File: src/rtl/ppu_bg_pipeline.sv
// ppu_bg_pipeline -- background fetch-and-shift pipeline for one PPU scanline.
//
// For each tile the fetcher reads the nametable, attribute and two pattern
// bytes from VRAM. It packs the decoded tile into a small FIFO. A one-tile
// shifter drains the FIFO and emits one 5-bit palette address per accepted
// pixel_en.
//
// Parameters:
//   TILES_PER_LINE  visible tiles per line (1..32)
//   MEM_LAT         cycles from address issue to VRAM_data_in valid (1..4)
//   FIFO_DEPTH      decoded-tile FIFO entries (power of two, 2..8)
//
// Ports:
//   clk, reset_n      clock, async active-low reset
//   start             begin a line (ignored while busy); samples y_idx,
//                     scroll_x, bg_pt_addr, bg_show_left
//   VRAM_addr/_rd     read request (rd high for the issue cycle only)
//   VRAM_data_in      read data, MEM_LAT cycles after issue
//   pixel_en          consumer takes the current pixel
//   pixel/pixel_valid registered pixel {0, AT_hi, AT_lo, PT_hi, PT_lo}
//   line_done         one-cycle pulse after the last pixel is consumed
//   busy              accepted start .. line_done
//
// Build option: define PPU_BG_CLIP_EN so that bg_show_left=0 blanks the
// first 8 pixels of each line.
module ppu_bg_pipeline #(
  parameter int TILES_PER_LINE = 32,
  parameter int MEM_LAT        = 1,
  parameter int FIFO_DEPTH     = 2
) (
  input  logic        clk,
  input  logic        reset_n,
  input  logic        start,
  input  logic [7:0]  y_idx,
  input  logic [8:0]  scroll_x,
  input  logic        bg_pt_addr,
  input  logic        bg_show_left,
  output logic [15:0] VRAM_addr,
  output logic        VRAM_rd,
  input  logic [7:0]  VRAM_data_in,
  input  logic        pixel_en,
  output logic [4:0]  pixel,
  output logic        pixel_valid,
  output logic        line_done,
  output logic        busy
);

  localparam int PIX_TOTAL = TILES_PER_LINE * 8;
  localparam int AW        = (FIFO_DEPTH > 1) ? $clog2(FIFO_DEPTH) : 1;
`ifdef PPU_BG_CLIP_EN
  localparam bit CLIP_EN = 1'b1;
`else
  localparam bit CLIP_EN = 1'b0;
`endif

  typedef struct packed {
    logic [1:0] at;
    logic [7:0] lo;
    logic [7:0] hi;
  } tile_t;

  typedef enum logic [2:0] {S_IDLE, S_NT, S_AT, S_PT_LO, S_PT_HI, S_DONE} state_t;

  // line context sampled at start
  logic [7:0] y_r;
  logic [8:0] sx_r;
  logic       pt_sel_r;
  logic       clip_r;

  // fetcher
  state_t     state;
  logic [2:0] cnt;       // cycles since address issue
  logic       issued;    // NT only: read for this tile has gone out
  logic [5:0] t;         // tile index within the line
  logic [7:0] nt_byte, lo_byte;
  logic [1:0] at_bits;
  logic [5:0] ntiles;
  logic       data_ok;

  // fifo
  tile_t         fifo_mem [FIFO_DEPTH];
  logic [AW-1:0] wr_ptr, rd_ptr;
  logic [AW:0]   fifo_cnt;
  logic          push, pop, flush;

  // shifter
  tile_t      sh;
  logic [2:0] idx;
  logic       first;     // next load is the first tile of the line
  logic [8:0] pix_cnt;   // pixels consumed so far this line
  logic       consume, last_pix, accept;

  tile_t      nxt_sh;
  logic [2:0] nxt_idx;
  logic       nxt_valid, nxt_first;
  logic [8:0] nxt_cnt;

  // ---------------------------------------------------------------- address
  function automatic logic [5:0] tsum(input logic [5:0] ti, input logic [8:0] sx);
    return {1'b0, sx[7:3]} + ti;
  endfunction

  function automatic logic [15:0] nt_addr(input logic [5:0] ti, input logic [8:0] sx,
                                          input logic [7:0] y);
    logic [5:0] s;
    s = tsum(ti, sx);
    return 16'h2000 | {5'b0, sx[8] ^ s[5], 10'b0} | {6'b0, y[7:3], 5'b0} | {11'b0, s[4:0]};
  endfunction

  function automatic logic [15:0] at_addr(input logic [5:0] ti, input logic [8:0] sx,
                                          input logic [7:0] y);
    logic [5:0] s;
    s = tsum(ti, sx);
    return 16'h23C0 | {5'b0, sx[8] ^ s[5], 10'b0} | {10'b0, y[7:5], 3'b0} | {13'b0, s[4:2]};
  endfunction

  function automatic logic [15:0] pt_addr(input logic half);
    return {3'b0, pt_sel_r, nt_byte, half, y_r[2:0]};
  endfunction

  // quadrant {y[4], cx[1]} picks one 2-bit field of the attribute byte
  function automatic logic [1:0] at_sel(input logic [7:0] d, input logic [5:0] ti);
    logic [5:0] s;
    s = tsum(ti, sx_r);
    case ({y_r[4], s[1]})
      2'b11:   return d[7:6];
      2'b10:   return d[5:4];
      2'b01:   return d[3:2];
      default: return d[1:0];
    endcase
  endfunction

  function automatic logic [4:0] pix_of(input tile_t tl, input logic [2:0] b,
                                        input logic [8:0] n);
    logic [4:0] p;
    p = {1'b0, tl.at, tl.hi[b], tl.lo[b]};
    if (CLIP_EN && clip_r && n < 9'd8) p = 5'd0;
    return p;
  endfunction

  // ---------------------------------------------------------------- control
  assign ntiles   = 6'(TILES_PER_LINE) + {5'd0, |sx_r[2:0]};
  assign data_ok  = issued && (cnt == 3'(MEM_LAT));
  assign push     = (state == S_PT_HI) && data_ok;
  assign accept   = start && !busy;
  assign consume  = pixel_en && pixel_valid;
  assign last_pix = consume && (pix_cnt == 9'(PIX_TOTAL - 1));
  assign flush    = last_pix;

  // ---------------------------------------------------------------- fetcher
  always_ff @(posedge clk or negedge reset_n) begin
    if (!reset_n) begin
      state     <= S_IDLE;
      cnt       <= '0;
      issued    <= 1'b0;
      t         <= '0;
      nt_byte   <= '0;
      lo_byte   <= '0;
      at_bits   <= '0;
      y_r       <= '0;
      sx_r      <= '0;
      pt_sel_r  <= 1'b0;
      clip_r    <= 1'b0;
      VRAM_addr <= '0;
      VRAM_rd   <= 1'b0;
    end else begin
      VRAM_rd <= 1'b0;
      if (state != S_IDLE && issued && !data_ok) cnt <= cnt + 3'd1;
      case (state)
        S_IDLE: if (accept) begin
          y_r       <= y_idx;
          sx_r      <= scroll_x;
          pt_sel_r  <= bg_pt_addr;
          clip_r    <= ~bg_show_left;
          t         <= '0;
          VRAM_addr <= nt_addr(6'd0, scroll_x, y_idx);
          VRAM_rd   <= 1'b1;
          issued    <= 1'b1;
          cnt       <= '0;
          state     <= S_NT;
        end
        S_NT: begin
          if (!issued) begin
            // stalled on a full FIFO; go as soon as a slot frees up
            if ((fifo_cnt - (AW+1)'(pop)) < (AW+1)'(FIFO_DEPTH)) begin
              VRAM_addr <= nt_addr(t, sx_r, y_r);
              VRAM_rd   <= 1'b1;
              issued    <= 1'b1;
              cnt       <= '0;
            end
          end else if (data_ok) begin
            nt_byte   <= VRAM_data_in;
            VRAM_addr <= at_addr(t, sx_r, y_r);
            VRAM_rd   <= 1'b1;
            cnt       <= '0;
            state     <= S_AT;
          end
        end
        S_AT: if (data_ok) begin
          at_bits   <= at_sel(VRAM_data_in, t);
          VRAM_addr <= pt_addr(1'b0);
          VRAM_rd   <= 1'b1;
          cnt       <= '0;
          state     <= S_PT_LO;
        end
        S_PT_LO: if (data_ok) begin
          lo_byte   <= VRAM_data_in;
          VRAM_addr <= pt_addr(1'b1);
          VRAM_rd   <= 1'b1;
          cnt       <= '0;
          state     <= S_PT_HI;
        end
        S_PT_HI: if (data_ok) begin
          if (t == ntiles - 6'd1) begin
            state <= S_DONE;
          end else begin
            t     <= t + 6'd1;
            state <= S_NT;
            cnt   <= '0;
            // room left after this cycle's push (and any pop)?
            if ((fifo_cnt - (AW+1)'(pop)) < (AW+1)'(FIFO_DEPTH - 1)) begin
              VRAM_addr <= nt_addr(t + 6'd1, sx_r, y_r);
              VRAM_rd   <= 1'b1;
              issued    <= 1'b1;
            end else begin
              issued    <= 1'b0;
            end
          end
        end
        default: ;
      endcase
      if (last_pix) state <= S_IDLE;
    end
  end

  // ---------------------------------------------------------------- fifo
  always_ff @(posedge clk) begin
    if (push) fifo_mem[wr_ptr] <= '{at: at_bits, lo: lo_byte, hi: VRAM_data_in};
  end

  always_ff @(posedge clk or negedge reset_n) begin
    if (!reset_n) begin
      wr_ptr   <= '0;
      rd_ptr   <= '0;
      fifo_cnt <= '0;
    end else if (flush) begin
      wr_ptr   <= '0;
      rd_ptr   <= '0;
      fifo_cnt <= '0;
    end else begin
      if (push) wr_ptr <= wr_ptr + AW'(1);
      if (pop)  rd_ptr <= rd_ptr + AW'(1);
      fifo_cnt <= fifo_cnt + (AW+1)'(push) - (AW+1)'(pop);
    end
  end

  // ---------------------------------------------------------------- shifter
  always_comb begin
    nxt_sh    = sh;
    nxt_idx   = idx;
    nxt_valid = pixel_valid;
    nxt_first = first;
    nxt_cnt   = pix_cnt;
    pop       = 1'b0;
    if (consume) begin
      nxt_cnt = pix_cnt + 9'd1;
      if (idx == 3'd0) nxt_valid = 1'b0;
      else             nxt_idx   = idx - 3'd1;
    end
    // refill when empty, or in the same cycle the last bit leaves (no bubble)
    if (busy && !last_pix && fifo_cnt != '0 &&
        (!pixel_valid || (consume && idx == 3'd0))) begin
      pop       = 1'b1;
      nxt_sh    = fifo_mem[rd_ptr];
      nxt_idx   = first ? 3'd7 - sx_r[2:0] : 3'd7;
      nxt_valid = 1'b1;
      nxt_first = 1'b0;
    end
  end

  always_ff @(posedge clk or negedge reset_n) begin
    if (!reset_n) begin
      sh          <= '0;
      idx         <= '0;
      first       <= 1'b0;
      pix_cnt     <= '0;
      pixel       <= '0;
      pixel_valid <= 1'b0;
      line_done   <= 1'b0;
      busy        <= 1'b0;
    end else begin
      line_done <= last_pix;
      if (last_pix) begin
        pixel_valid <= 1'b0;
        pixel       <= '0;
        pix_cnt     <= '0;
        busy        <= 1'b0;
        first       <= 1'b0;
      end else if (accept) begin
        busy    <= 1'b1;
        first   <= 1'b1;
        pix_cnt <= '0;
      end else begin
        sh          <= nxt_sh;
        idx         <= nxt_idx;
        first       <= nxt_first;
        pix_cnt     <= nxt_cnt;
        pixel_valid <= nxt_valid;
        pixel       <= nxt_valid ? pix_of(nxt_sh, nxt_idx, nxt_cnt) : 5'd0;
      end
    end
  end

endmodule

File: config.mk
export PLATFORM = ihp-sg13g2
export DESIGN_NAME = ppu_bg_pipeline
export DESIGN_NICKNAME = d
export VERILOG_FILES = /design/src/rtl/ppu_bg_pipeline.sv
export SDC_FILE = /design/constraint.sdc
export NUM_CORES = 1
export LEC_CHECK = 0
export BUFFER_PORTS_ARGS = -buffer_cell sg13g2_buf_1
export CORE_MARGIN = 17
export CORE_UTILIZATION = 30
export DETAILED_ROUTE_END_ITERATION = 8
export GPL_ROUTABILITY_DRIVEN = 0
export SYNTH_ARGS = -nofsm -noshare
export SYNTH_HDL_FRONTEND = slang
export SYNTH_SLANG_ARGS = --single-unit
File: constraint.sdc
create_clock -name clk -period 2.4 [get_ports clk]
set_input_delay 0.12 -clock clk [delete_from_list [all_inputs] [get_ports clk]]
set_output_delay 0.12 -clock clk [all_outputs]
set_load 0.1 [all_outputs]
==> reports/qor.csv, run 1 <==
metric,value,unit
status,"finished, violations left",
violations,fanout limit,
root_buffer,buf_8,
regArea,6960,um^2
viasPerCell,6.32,
power.combinational.fraction,11.0,%
setup_tns,0,ns
ant_nets,0,
drive_gt1_share,6.98,%
max_slew_margin,81.8,%
min_period,2.03,ns
netlist_area,13700,um^2
routedWlPerCell,28.0,um
required,2.63,ns
fp.dieW,248,um
max_freq,0.494,GHz
switching_power,1.41,mW
setup_viol_count_final,0,
synth_ff_type,dfrbpq_1,
n_antenna_cell,0,
power_frac_clock,39.7,%
placement_rows,56,
fillers,2830,
cts_buffer_depth,3,
max-cap-violations,0,
pin_count,56,
cp.arrival,2.26,ns
htreeDepth,5,
postSynthAreaPerCell,18.9,um^2
grt_max_degree,17,
cts_sinks,142,
dpl.hpwl,19100,um
antenna_found_initial,0,
syn2layout_area_growth,17.4,%
cp_common_cell,buf_1,
netlist_top_cells_area,"dfrbpq_1, mux2_1, o21ai_1",
mostFrequentLayoutCell,dfrbpq_1,
cts-resized-gates,0,
synthCells,724,
crit_path_cell_trace,nor3_1 -> or4_1 -> a21oi_1 -> a221oi_1 -> nand3_1 -> buf_1 -> buf_1 -> o21ai_1,
placed_area,14200,um^2
io_buffer_count,51,
dieArea,61400,um^2
drt_iter0_markers,314,
cts_buffers,49,
clk_latency,0.37,ns
final_nets,922,
grt_use_total,5.54,%
rsz0062_at_grt,no,
nWellTaps,0,
final_core_util,35.7,%
finalWirelength,25300,um
worst_setup_path_end_kind,register,
start_kind,register,
design_area,16100,um^2
power_leakage,1920,nW
finalHoldViolations,0,
powerDensity,447,nW/um^2
p_int,5.78,mW
yosys.area.top_type_share,50.7,%
layout_common_cells,"dfrbpq_1, buf_1, mux2_1",
synth_top_area_cell,dfrbpq_1,
peakVddDrop,5.46,mV
seqPwrFrac,49.2,%
firstDrtPassIters,4,
hp-class,input port to register,
die_h,248,um
cts_tree,done,
grt_pass1_wl,39900,um
path_class,register to register,
drc,0,
clk_pin_slew,0.03,ns
overflow,0,
drv_fanout,1,
clock_skew,0.0108,ns
crit_slowest_cell,nor3_1,
routed-via-count,5710,
multi_input_area,5950,um^2
slew_violations,0,
initial_core_util,30.4,%
fin_ws,0.374,ns
period_share,84.4,%
core_area,45100,um^2
max_slew.worst_pin.slew,0.456,ns
yosys_warnings,1,
critical-path-max-stage-delay,0.31,ns
pre_cts_ws,0.429,ns
synth-seq-area-share,50.7,%
grt_pass1_vias,5968,
netSwitchingFraction,19.6,%
yosys_register_bits,142,
worstPathMaxFanout,8,
ys_types,38,
==> repair_timing <==
action / CTS / global route
hold endpoints to repair: 19 / 0
setup endpoints to repair: 0 / 0
setup buffers: 0 / 0
hold buffers: 19 / 0
==> synthesized netlist by cell type, types with 2 or more instances <==
master / n
and4_1: 6
and2_1: 11
a21oi_1: 40
nand3_1: 23
nand3b_1: 6
nand2b_1: 3
nor2_1: 42
inv_1: 23
nand2_1: 64
buf_2: 15
buf_1: 30
a21o_1: 15
buf_8: 6
a221oi_1: 14
o21ai_1: 69
buf_16: 2
mux4_1: 12
xor2_1: 12
xnor2_1: 17
and3_1: 4
nor2b_1: 22
or4_1: 3
nand4_1: 8
buf_4: 5
nor4_1: 2
nor3_1: 10
or2_1: 5
nand2_2: 3
a22oi_1: 11
mux2_1: 92
dfrbpq_1: 142
==> sequential cells by signal, indices dropped and copies added (netlist names), 2 cells and up <==
name	flops
pix_cnt	9
fifo_mem	36
sx_r	9
fifo_cnt	2
pixel	4
y_r	8
VRAM_addr	14
nt_byte	8
cnt	3
idx	3
at_bits	2
lo_byte	8
sh	18
state	3
t	6
==> power groups by stage <==
stage               sequential (mW)  clock (mW)  combinational, mW
finish                         3.54        2.86              0.794
global route                   3.56        3.01              0.872
CTS                            3.54        2.89              0.794
detailed placement             3.57           0              0.770
global placement               3.56           0              0.760
floorplan                      3.57           0              0.604
==> kinds of logic after synthesis <==
kind of cell	Yosys count	synth area share [%]
other	2	0.106
AND/OR/NAND/NOR	216	13.9
XOR/XNOR	29	3.07
flip-flops	142	50.7
buffers and inverters	82	5.79
AO/OA/AOI/OAI	149	10.9
multiplexers	104	15.5
==> layout make-up <==
type	instances	area share, %
clock buffers	49	9.34
clock inverters	14	0.473
inverters	24	0.845
multi-input cells	498	37.0
flip-flops and latches	142	43.2
tie cells	39	1.76
repair buffers	137	7.43
==> stage by stage <==
step | power (mW) | hold slack (ns) | instances
floorplan | 4.17 | 0.217 | 761
global placement | 4.32 | 0.274 | 821
detailed placement | 4.34 | 0.277 | 821
CTS | 7.23 | 0.0120 | 903
global route | 7.44 | 0.0168 | 903
finish | 7.19 | 0.0255 | 903
==> critical path, delay by kind of cell (launching register included) <==
family / cells / cell delay (ns)
simple gates: 3 / 0.80
compound gates: 3 / 0.51
buf+inv: 2 / 0.34
flops: 1 / 0.25
==> final timing paths <==
check / end / slack, ns / cells past startpoint / startpoint
setup / recovery: VRAM_addr[9] / 0.37 / 8 / sx_r[2]
hold / removal: lo_byte[6] / 0.03 / 2 / VRAM_data_in[6]
setup reg to reg: VRAM_addr[9] / 0.37 / 8 / sx_r[2]
hold reg to reg: sh[2] / 0.28 / 2 / sh[2]
max in group asynchronous: VRAM_addr[1] / 1.54 / 4 / reset_n
min in group asynchronous: pixel[0] / 0.11 / 1 / reset_n
==> routing by layer <==
layer   GRT usage [%]  vias to the layer above  wire [um]  part of all wire [%]
Metal5              0                        -         48                  0.19
Metal2           13.6                     2635      13600                    54
Metal4              0                        5        370                   1.5
Metal1              -                     2990          -                     -
Metal3           9.00                       80      11300                    45
No activity file was read; power rests on OpenSTA's default activity.
==> inputs of run 2 (changes only) <==
clock period = 1.8 ns   (was 2.4 ns; I/O delays follow)
==> run 2 against run 1 <==
  * The flow still finishes with violations (fanout limit)
  * Worst hold slack gained 0.00065 ns
  * Maximum frequency grew 28%
  * Combinational power grew 36%
  * Count of clock-buffer cells in the layout is the same
  * Sequential power grew 33%
  * Routed wire length grew 2.4%
  * Critical path type unchanged
  * Largest cell class unchanged
==> reports/qor.csv, run 2 (synthesized netlist as in run 1, its figures left out) <==
metric,value,unit,change
status,"finished, violations left",,
violations,fanout limit,,
overflow,0,,unchanged
core_area,45100,um^2,unchanged
setup_tns,0,ns,unchanged
p_int,7.72,mW,+34%
required,2.04,ns,-0.59 ns
max-cap-violations,0,,unchanged
grt_pass1_vias,5960,,-0.13%
drv_fanout,1,,unchanged
syn2layout_area_growth,18.9,%,
routedWlPerCell,27.9,um,-0.22%
cts_buffers,49,,unchanged
ant_nets,0,,unchanged
switching_power,1.88,mW,+33%
period_share,88.1,%,+3.7 points
dpl.hpwl,19600,um,+2.5%
root_buffer,buf_8,,
drt_iter0_markers,300,,-4.5%
routed-via-count,5819,,+1.9%
cts_tree,done,,
power_leakage,1900,nW,-0.60%
max_slew_margin,81.9,%,+0.11 points
cts_buffer_depth,3,,unchanged
io_buffer_count,51,,unchanged
multi_input_area,5950,um^2,unchanged
powerDensity,588,nW/um^2,+32%
largest_registers,"fifo_mem x36, sh x18, VRAM_addr x14",,
worstPathMaxFanout,5,,-3
drive_gt1_share,7.23,%,+0.25 points
clock_skew,0.00545,ns,-0.00533 ns
htreeDepth,5,,unchanged
drc,0,,unchanged
rsz0062_at_grt,no,,
hp-class,input port to register,,
crit_path_cell_trace,nand4_1 -> or3_1 -> nand3b_1 -> a21o_1 -> mux4_1 -> o21ai_1 -> nand3_1,,
nWellTaps,0,,unchanged
largest_reg_flops,36,,unchanged
die_h,248,um,unchanged
n_antenna_cell,0,,unchanged
placement_rows,56,,unchanged
stdcell_count,927,,+2.7%
top_register,fifo_mem,,
max_slew.worst_pin.slew,0.453,ns,-0.00286 ns
worst_setup_path_end_kind,register,,
path_class,register to register,,
max_freq,0.630,GHz,+28%
start_kind,register,,
min_period,1.59,ns,-0.440 ns
finalHoldViolations,0,,unchanged
clk_latency,0.37,ns,about the same
power.combinational.fraction,11.2,%,+0.2 points
peakVddDrop,7.17,mV,+31%
netSwitchingFraction,19.6,%,-0.090 points
seqPwrFrac,49.2,%,about the same
fp.dieW,248,um,unchanged
slew_violations,0,,unchanged
clk_pin_slew,0.02,ns,about the same
layout_common_cells,"dfrbpq_1, buf_1, mux2_1",,
grt_use_total,5.64,%,+0.098 points
cts-resized-gates,0,,unchanged
power_frac_clock,39.6,%,about the same
crit_family,simple AND/OR/NAND/NOR gates,,
crit_slowest_cell,or3_1,,
fillers,2805,,-0.88%
pin_count,56,,unchanged
viasPerCell,6.28,,-0.73%
critical-path-max-stage-delay,0.26,ns,-0.05 ns
setup_viol_count_final,0,,unchanged
initial_core_util,30.4,%,unchanged
cts_sinks,142,,unchanged
finalWirelength,25900,um,+2.4%
dieArea,61400,um^2,unchanged
cp.arrival,1.82,ns,-0.44 ns
firstDrtPassIters,4,,unchanged
mostFrequentLayoutCell,dfrbpq_1,,
final_nets,946,,+2.6%
antenna_found_initial,0,,unchanged
regArea,6960,um^2,about the same
grt_max_degree,17,,unchanged
dpl.cell_count,841,,+2.4%
path_buf_inv,0,,-2
grt_pass1_wl,40100,um,+0.43%
==> run 2: worst register-to-register path: stages (launching register included) <==
cell      delay (ns)
dfrbpq_1        0.21
nand4_1         0.20
or3_1           0.26
nand3b_1        0.11
a21o_1          0.22
mux4_1          0.26
o21ai_1         0.10
nand3_1         0.09
==> run 2: worst paths after layout <==
path                                  from          to  slack, ns  cells past startpoint
max in group asynchronous          reset_n     sx_r[3]       1.11                      3
min in group asynchronous          reset_n     sx_r[0]       0.12                      1
setup reg to reg                pix_cnt[0]    pixel[1]       0.21                      7
hold reg to reg                      sh[4]       sh[4]       0.28                      2
setup / recovery                pix_cnt[0]    pixel[1]       0.21                      7
hold / removal             VRAM_data_in[2]  lo_byte[2]       0.03                      2
==> run 2: area by class of cell <==
class / count / area share (%)
Multi-Input combinational cell: 498 / 36.5
Timing Repair Buffer: 161 / 8.62
Tie cell: 39 / 1.73
Inverter: 24 / 0.834
Clock buffer: 49 / 9.22
Clock inverter: 14 / 0.467
Sequential cell: 142 / 42.6
==> run 2: power by group through the flow <==
stage / registers (mW) / clock network (mW) / logic [mW]
finish: 4.72 / 3.80 / 1.08
CTS: 4.72 / 3.82 / 1.08
floorplan: 4.76 / 0 / 0.804
global route: 4.74 / 3.98 / 1.17
global placement: 4.75 / 0 / 1.03
detailed placement: 4.75 / 0 / 1.04
==> run 2: timing repair <==
action,in CTS,in global routing
setup buffers,0,0
hold buffers,22,1
endpoints found under the hold margin,29,1
==> run 2: metrics by stage <==
step | utilization, % | power (mW) | worst slack [ns] | instance area [um^2] | hold WS [ns]
6_report | 36.2 | 9.59 | 0.214 | 16300 | 0.0262
2_1_floorplan | - | 5.57 | 0.130 | 14000 | 0.187
3_5_place_dp | 31.8 | 5.79 | 0.217 | 14400 | 0.276
4_1_cts | 36.1 | 9.62 | 0.203 | 16300 | 0.00221
5_1_grt | 36.2 | 9.89 | 0.0790 | 16300 | 0.00953
3_3_place_gp | 31.8 | 5.77 | 0.243 | 14400 | 0.273
==> run 2: per-layer routing <==
layer | routed length [um] | GRT usage [%] | vias up
Metal1 | - | - | 3043
Metal2 | 14100 | 14.0 | 2697
Metal3 | 11500 | 9.05 | 79
Metal4 | 261 | 0 | 0
Metal5 | 0 | 0 | -
==> inputs of run 3 (changes only) <==
ABC_AREA = 1   (was not set)
==> run 3 against run 2 <==
  * The run still ends with fanout limit unresolved
  * First-iteration DRC count fell by 26%
  * Global-route usage rose by 0.12 points
  * Non-clock buffer count rose by 14
  * Flip-flop and latch count did not move
  * Worst setup slack got worse by 0.092 ns
  * Routed wire length fell by 4.9%
==> reports/qor.csv, run 3 <==
metric,value,unit,change
status,"finished, violations left",,
violations,fanout limit,,
grt_max_degree,17,,unchanged
synth_xor_area_share,2.02,%,-1.1 points
fp.dieW,242,um,-2.4%
whs,0.00941,ns,-0.0168 ns
yosys.area.top_type_share,53.7,%,+3.0 points
largest_reg_flops,36,,unchanged
placed_area,13800,um^2,-3.7%
nWellTaps,0,,unchanged
power_leakage,1750,nW,-8.3%
synth_compound_gate_area_share,12.7,%,+1.7 points
dieArea,58500,um^2,-4.8%
drt_iter0_markers,223,,-26%
fin_ws,0.122,ns,-0.0916 ns
wl_metal4,538,um,+110%
yosys_register_bits,142,,unchanged
synth-simple-area-share,20.9,%,+7.1 points
n_antenna_cell,0,,unchanged
clock_skew,0.00827,ns,+0.00282 ns
min_period,1.68,ns,+0.0916 ns
synth_ff_type,dfrbpq_1,,
layout_common_cells,"nand2_1, dfrbpq_1, buf_1",,
design_area,15900,um^2,-2.3%
clk_pin_slew,0.03,ns,about the same
wl_metal2,12400,um,-12%
top_register,fifo_mem,,
stdcell_count,1064,,+15%
yosys_warnings,1,,unchanged
period_share,93.2,%,+5.1 points
start_kind,register,,
routedWlPerCell,23.1,um,-17%
synth_common_cells,"nand2_1, dfrbpq_1, o21ai_1, inv_1, nor2_1",,
core_area,42300,um^2,-6.2%
required,2.04,ns,about the same
firstDrtPassIters,4,,unchanged
worst_setup_path_end_kind,register,,
synth_comb_area_leader,simple AND/OR/NAND/NOR gates,,
ys_types,33,,-13%
synth-seq-area-share,53.7,%,+3.0 points
rsz0062_at_grt,yes,,
netlist_area,13000,um^2,-5.5%
cts_buffers,49,,unchanged
path_class,register to register,,
startpoint,pixel_valid,,
postSynthAreaPerCell,15.7,um^2,-17%
cts_tree,done,,
viasPerCell,5.68,,-9.5%
r2r_start,pixel_valid,,
drive_gt1_share,8.46,%,+1.2 points
peakVddDrop,18.0,mV,+150%
die_h,242,um,-2.4%
worstPathMaxFanout,8,,+3
cts_sinks,142,,unchanged
fillers,2681,,-4.4%
syn2layout_area_growth,22.9,%,
dpl.hpwl,18700,um,-4.5%
max-cap-violations,0,,unchanged
finalHoldViolations,0,,unchanged
pre_cts_ws,0.0663,ns,-0.151 ns
max_freq,0.596,GHz,-5.5%
multi_input_area,4960,um^2,-17%
htreeDepth,5,,unchanged
antenna_found_initial,0,,unchanged
overflow,0,,unchanged
drc,0,,unchanged
clk_latency,0.38,ns,about the same
synth_top_area_cell,dfrbpq_1,,
cts_buffer_depth,3,,unchanged
netlist_top_cells_area,"dfrbpq_1, nand2_1, o21ai_1",,
route.metal3.wl,11700,um,+1.3%
grt_use_total,5.75,%,+0.12 points
mostFrequentLayoutCell,nand2_1,,
largest_registers,"fifo_mem x36, sh x18, VRAM_addr x14",,
setup_viol_count_final,0,,unchanged
synth_most_common_cell,nand2_1,,
hp-class,input port to register,,
cp.arrival,1.91,ns,+0.09 ns
synthCells,826,,+14%
finalWirelength,24600,um,-4.9%
placement_rows,54,,-3.6%
dpl.cell_count,966,,+15%
hold_start,VRAM_data_in[7],,
regArea,6960,um^2,unchanged
max_slew_margin,82.6,%,+0.68 points
final_core_util,37.6,%,+1.5 points
ant_nets,0,,unchanged
slew_violations,0,,unchanged
synth_mux_area_share,2.52,%,-13 points
grt_pass1_vias,6360,,+6.7%
drv_fanout,1,,unchanged
final_nets,1083,,+14%
powerDensity,939,nW/um^2,+60%
routed-via-count,6044,,+3.9%
grt_pass1_wl,39600,um,-1.3%
initial_core_util,30.6,%,+0.21 points
pin_count,56,,unchanged
io_buffer_count,51,,unchanged
root_buffer,buf_8,,
max_slew.worst_pin.slew,0.436,ns,-0.0171 ns
-- run 3: cell families after synthesis --
kind of cell,count (synthesis)
and+or+nand+nor,334
AOI/OAI and AO/OA,171
DFF,142
buffers and inverters,141
xor gates and xnor gates,18
muxes,18
other,2
-- run 3: path summary, 6_finish.rpt --
kind                                    to  slack [ns]  cells after the start
max in group asynchronous          sx_r[2]        1.20                      3
max                           VRAM_addr[8]        0.12                     15
min                             lo_byte[7]       0.009                      3
max reg2reg                   VRAM_addr[8]        0.12                     15
min reg2reg                fifo_mem[1][15]        0.28                      2
min in group asynchronous     VRAM_addr[0]        0.07                      1
-- run 3: power by group --
part / total [mW] / switching (mW) / internal (mW)
clock: 3.80 / 1.15 / 2.66
combinational: 4.65 / 2.98 / 1.68
sequential: 6.51 / 0.454 / 6.05
total: 15.0 / 4.58 / 10.4
-- run 3: worst max-delay path, cell delays in order (launching register included) --
cell,delay [ns]
dfrbpq_2,0.20
nand2_2,0.08
nor2_2,0.08
nand3_1,0.11
nor3_2,0.11
nand3_1,0.11
buf_4,0.11
nand2_2,0.05
o21ai_1,0.10
o21ai_1,0.15
nand2_2,0.08
nand3_1,0.07
buf_8,0.10
buf_4,0.12
nand2_2,0.05
o21ai_1,0.05
-- run 3: per-layer routing --
layer / vias up / global-route usage, % / share of wire, %
Metal1: 3236 / - / -
Metal2: 2691 / 13.2 / 50
Metal3: 117 / 10.1 / 47
Metal4: 0 / 0.0447 / 2.2
Metal5: - / 0 / 0
-- run 3: what timing repair did --
item,in CTS,in global routing
hold buffers,22,1
setup buffers,0,12
resized for setup,0,9
setup endpoints to repair,0,18
hold endpoints to repair,25,1
-- run 3: stage by stage --
stage	TNS (ns)	power, mW
2_1_floorplan	0	10.0
3_3_place_gp	0	10.9
3_5_place_dp	0	11.0
4_1_cts	0	14.9
5_1_grt	-0.210	15.8
6_report	0	15.0
-- run 3: area by class of cell --
cell class              count  share of cell area, %
flip-flops and latches    142                   43.7
inverters                 104                   3.59
tie cells                  39                   1.78
repair buffers            175                   9.91
multi-input cells         541                   31.1
clock buffers              49                   9.44
clock inverters            14                  0.478
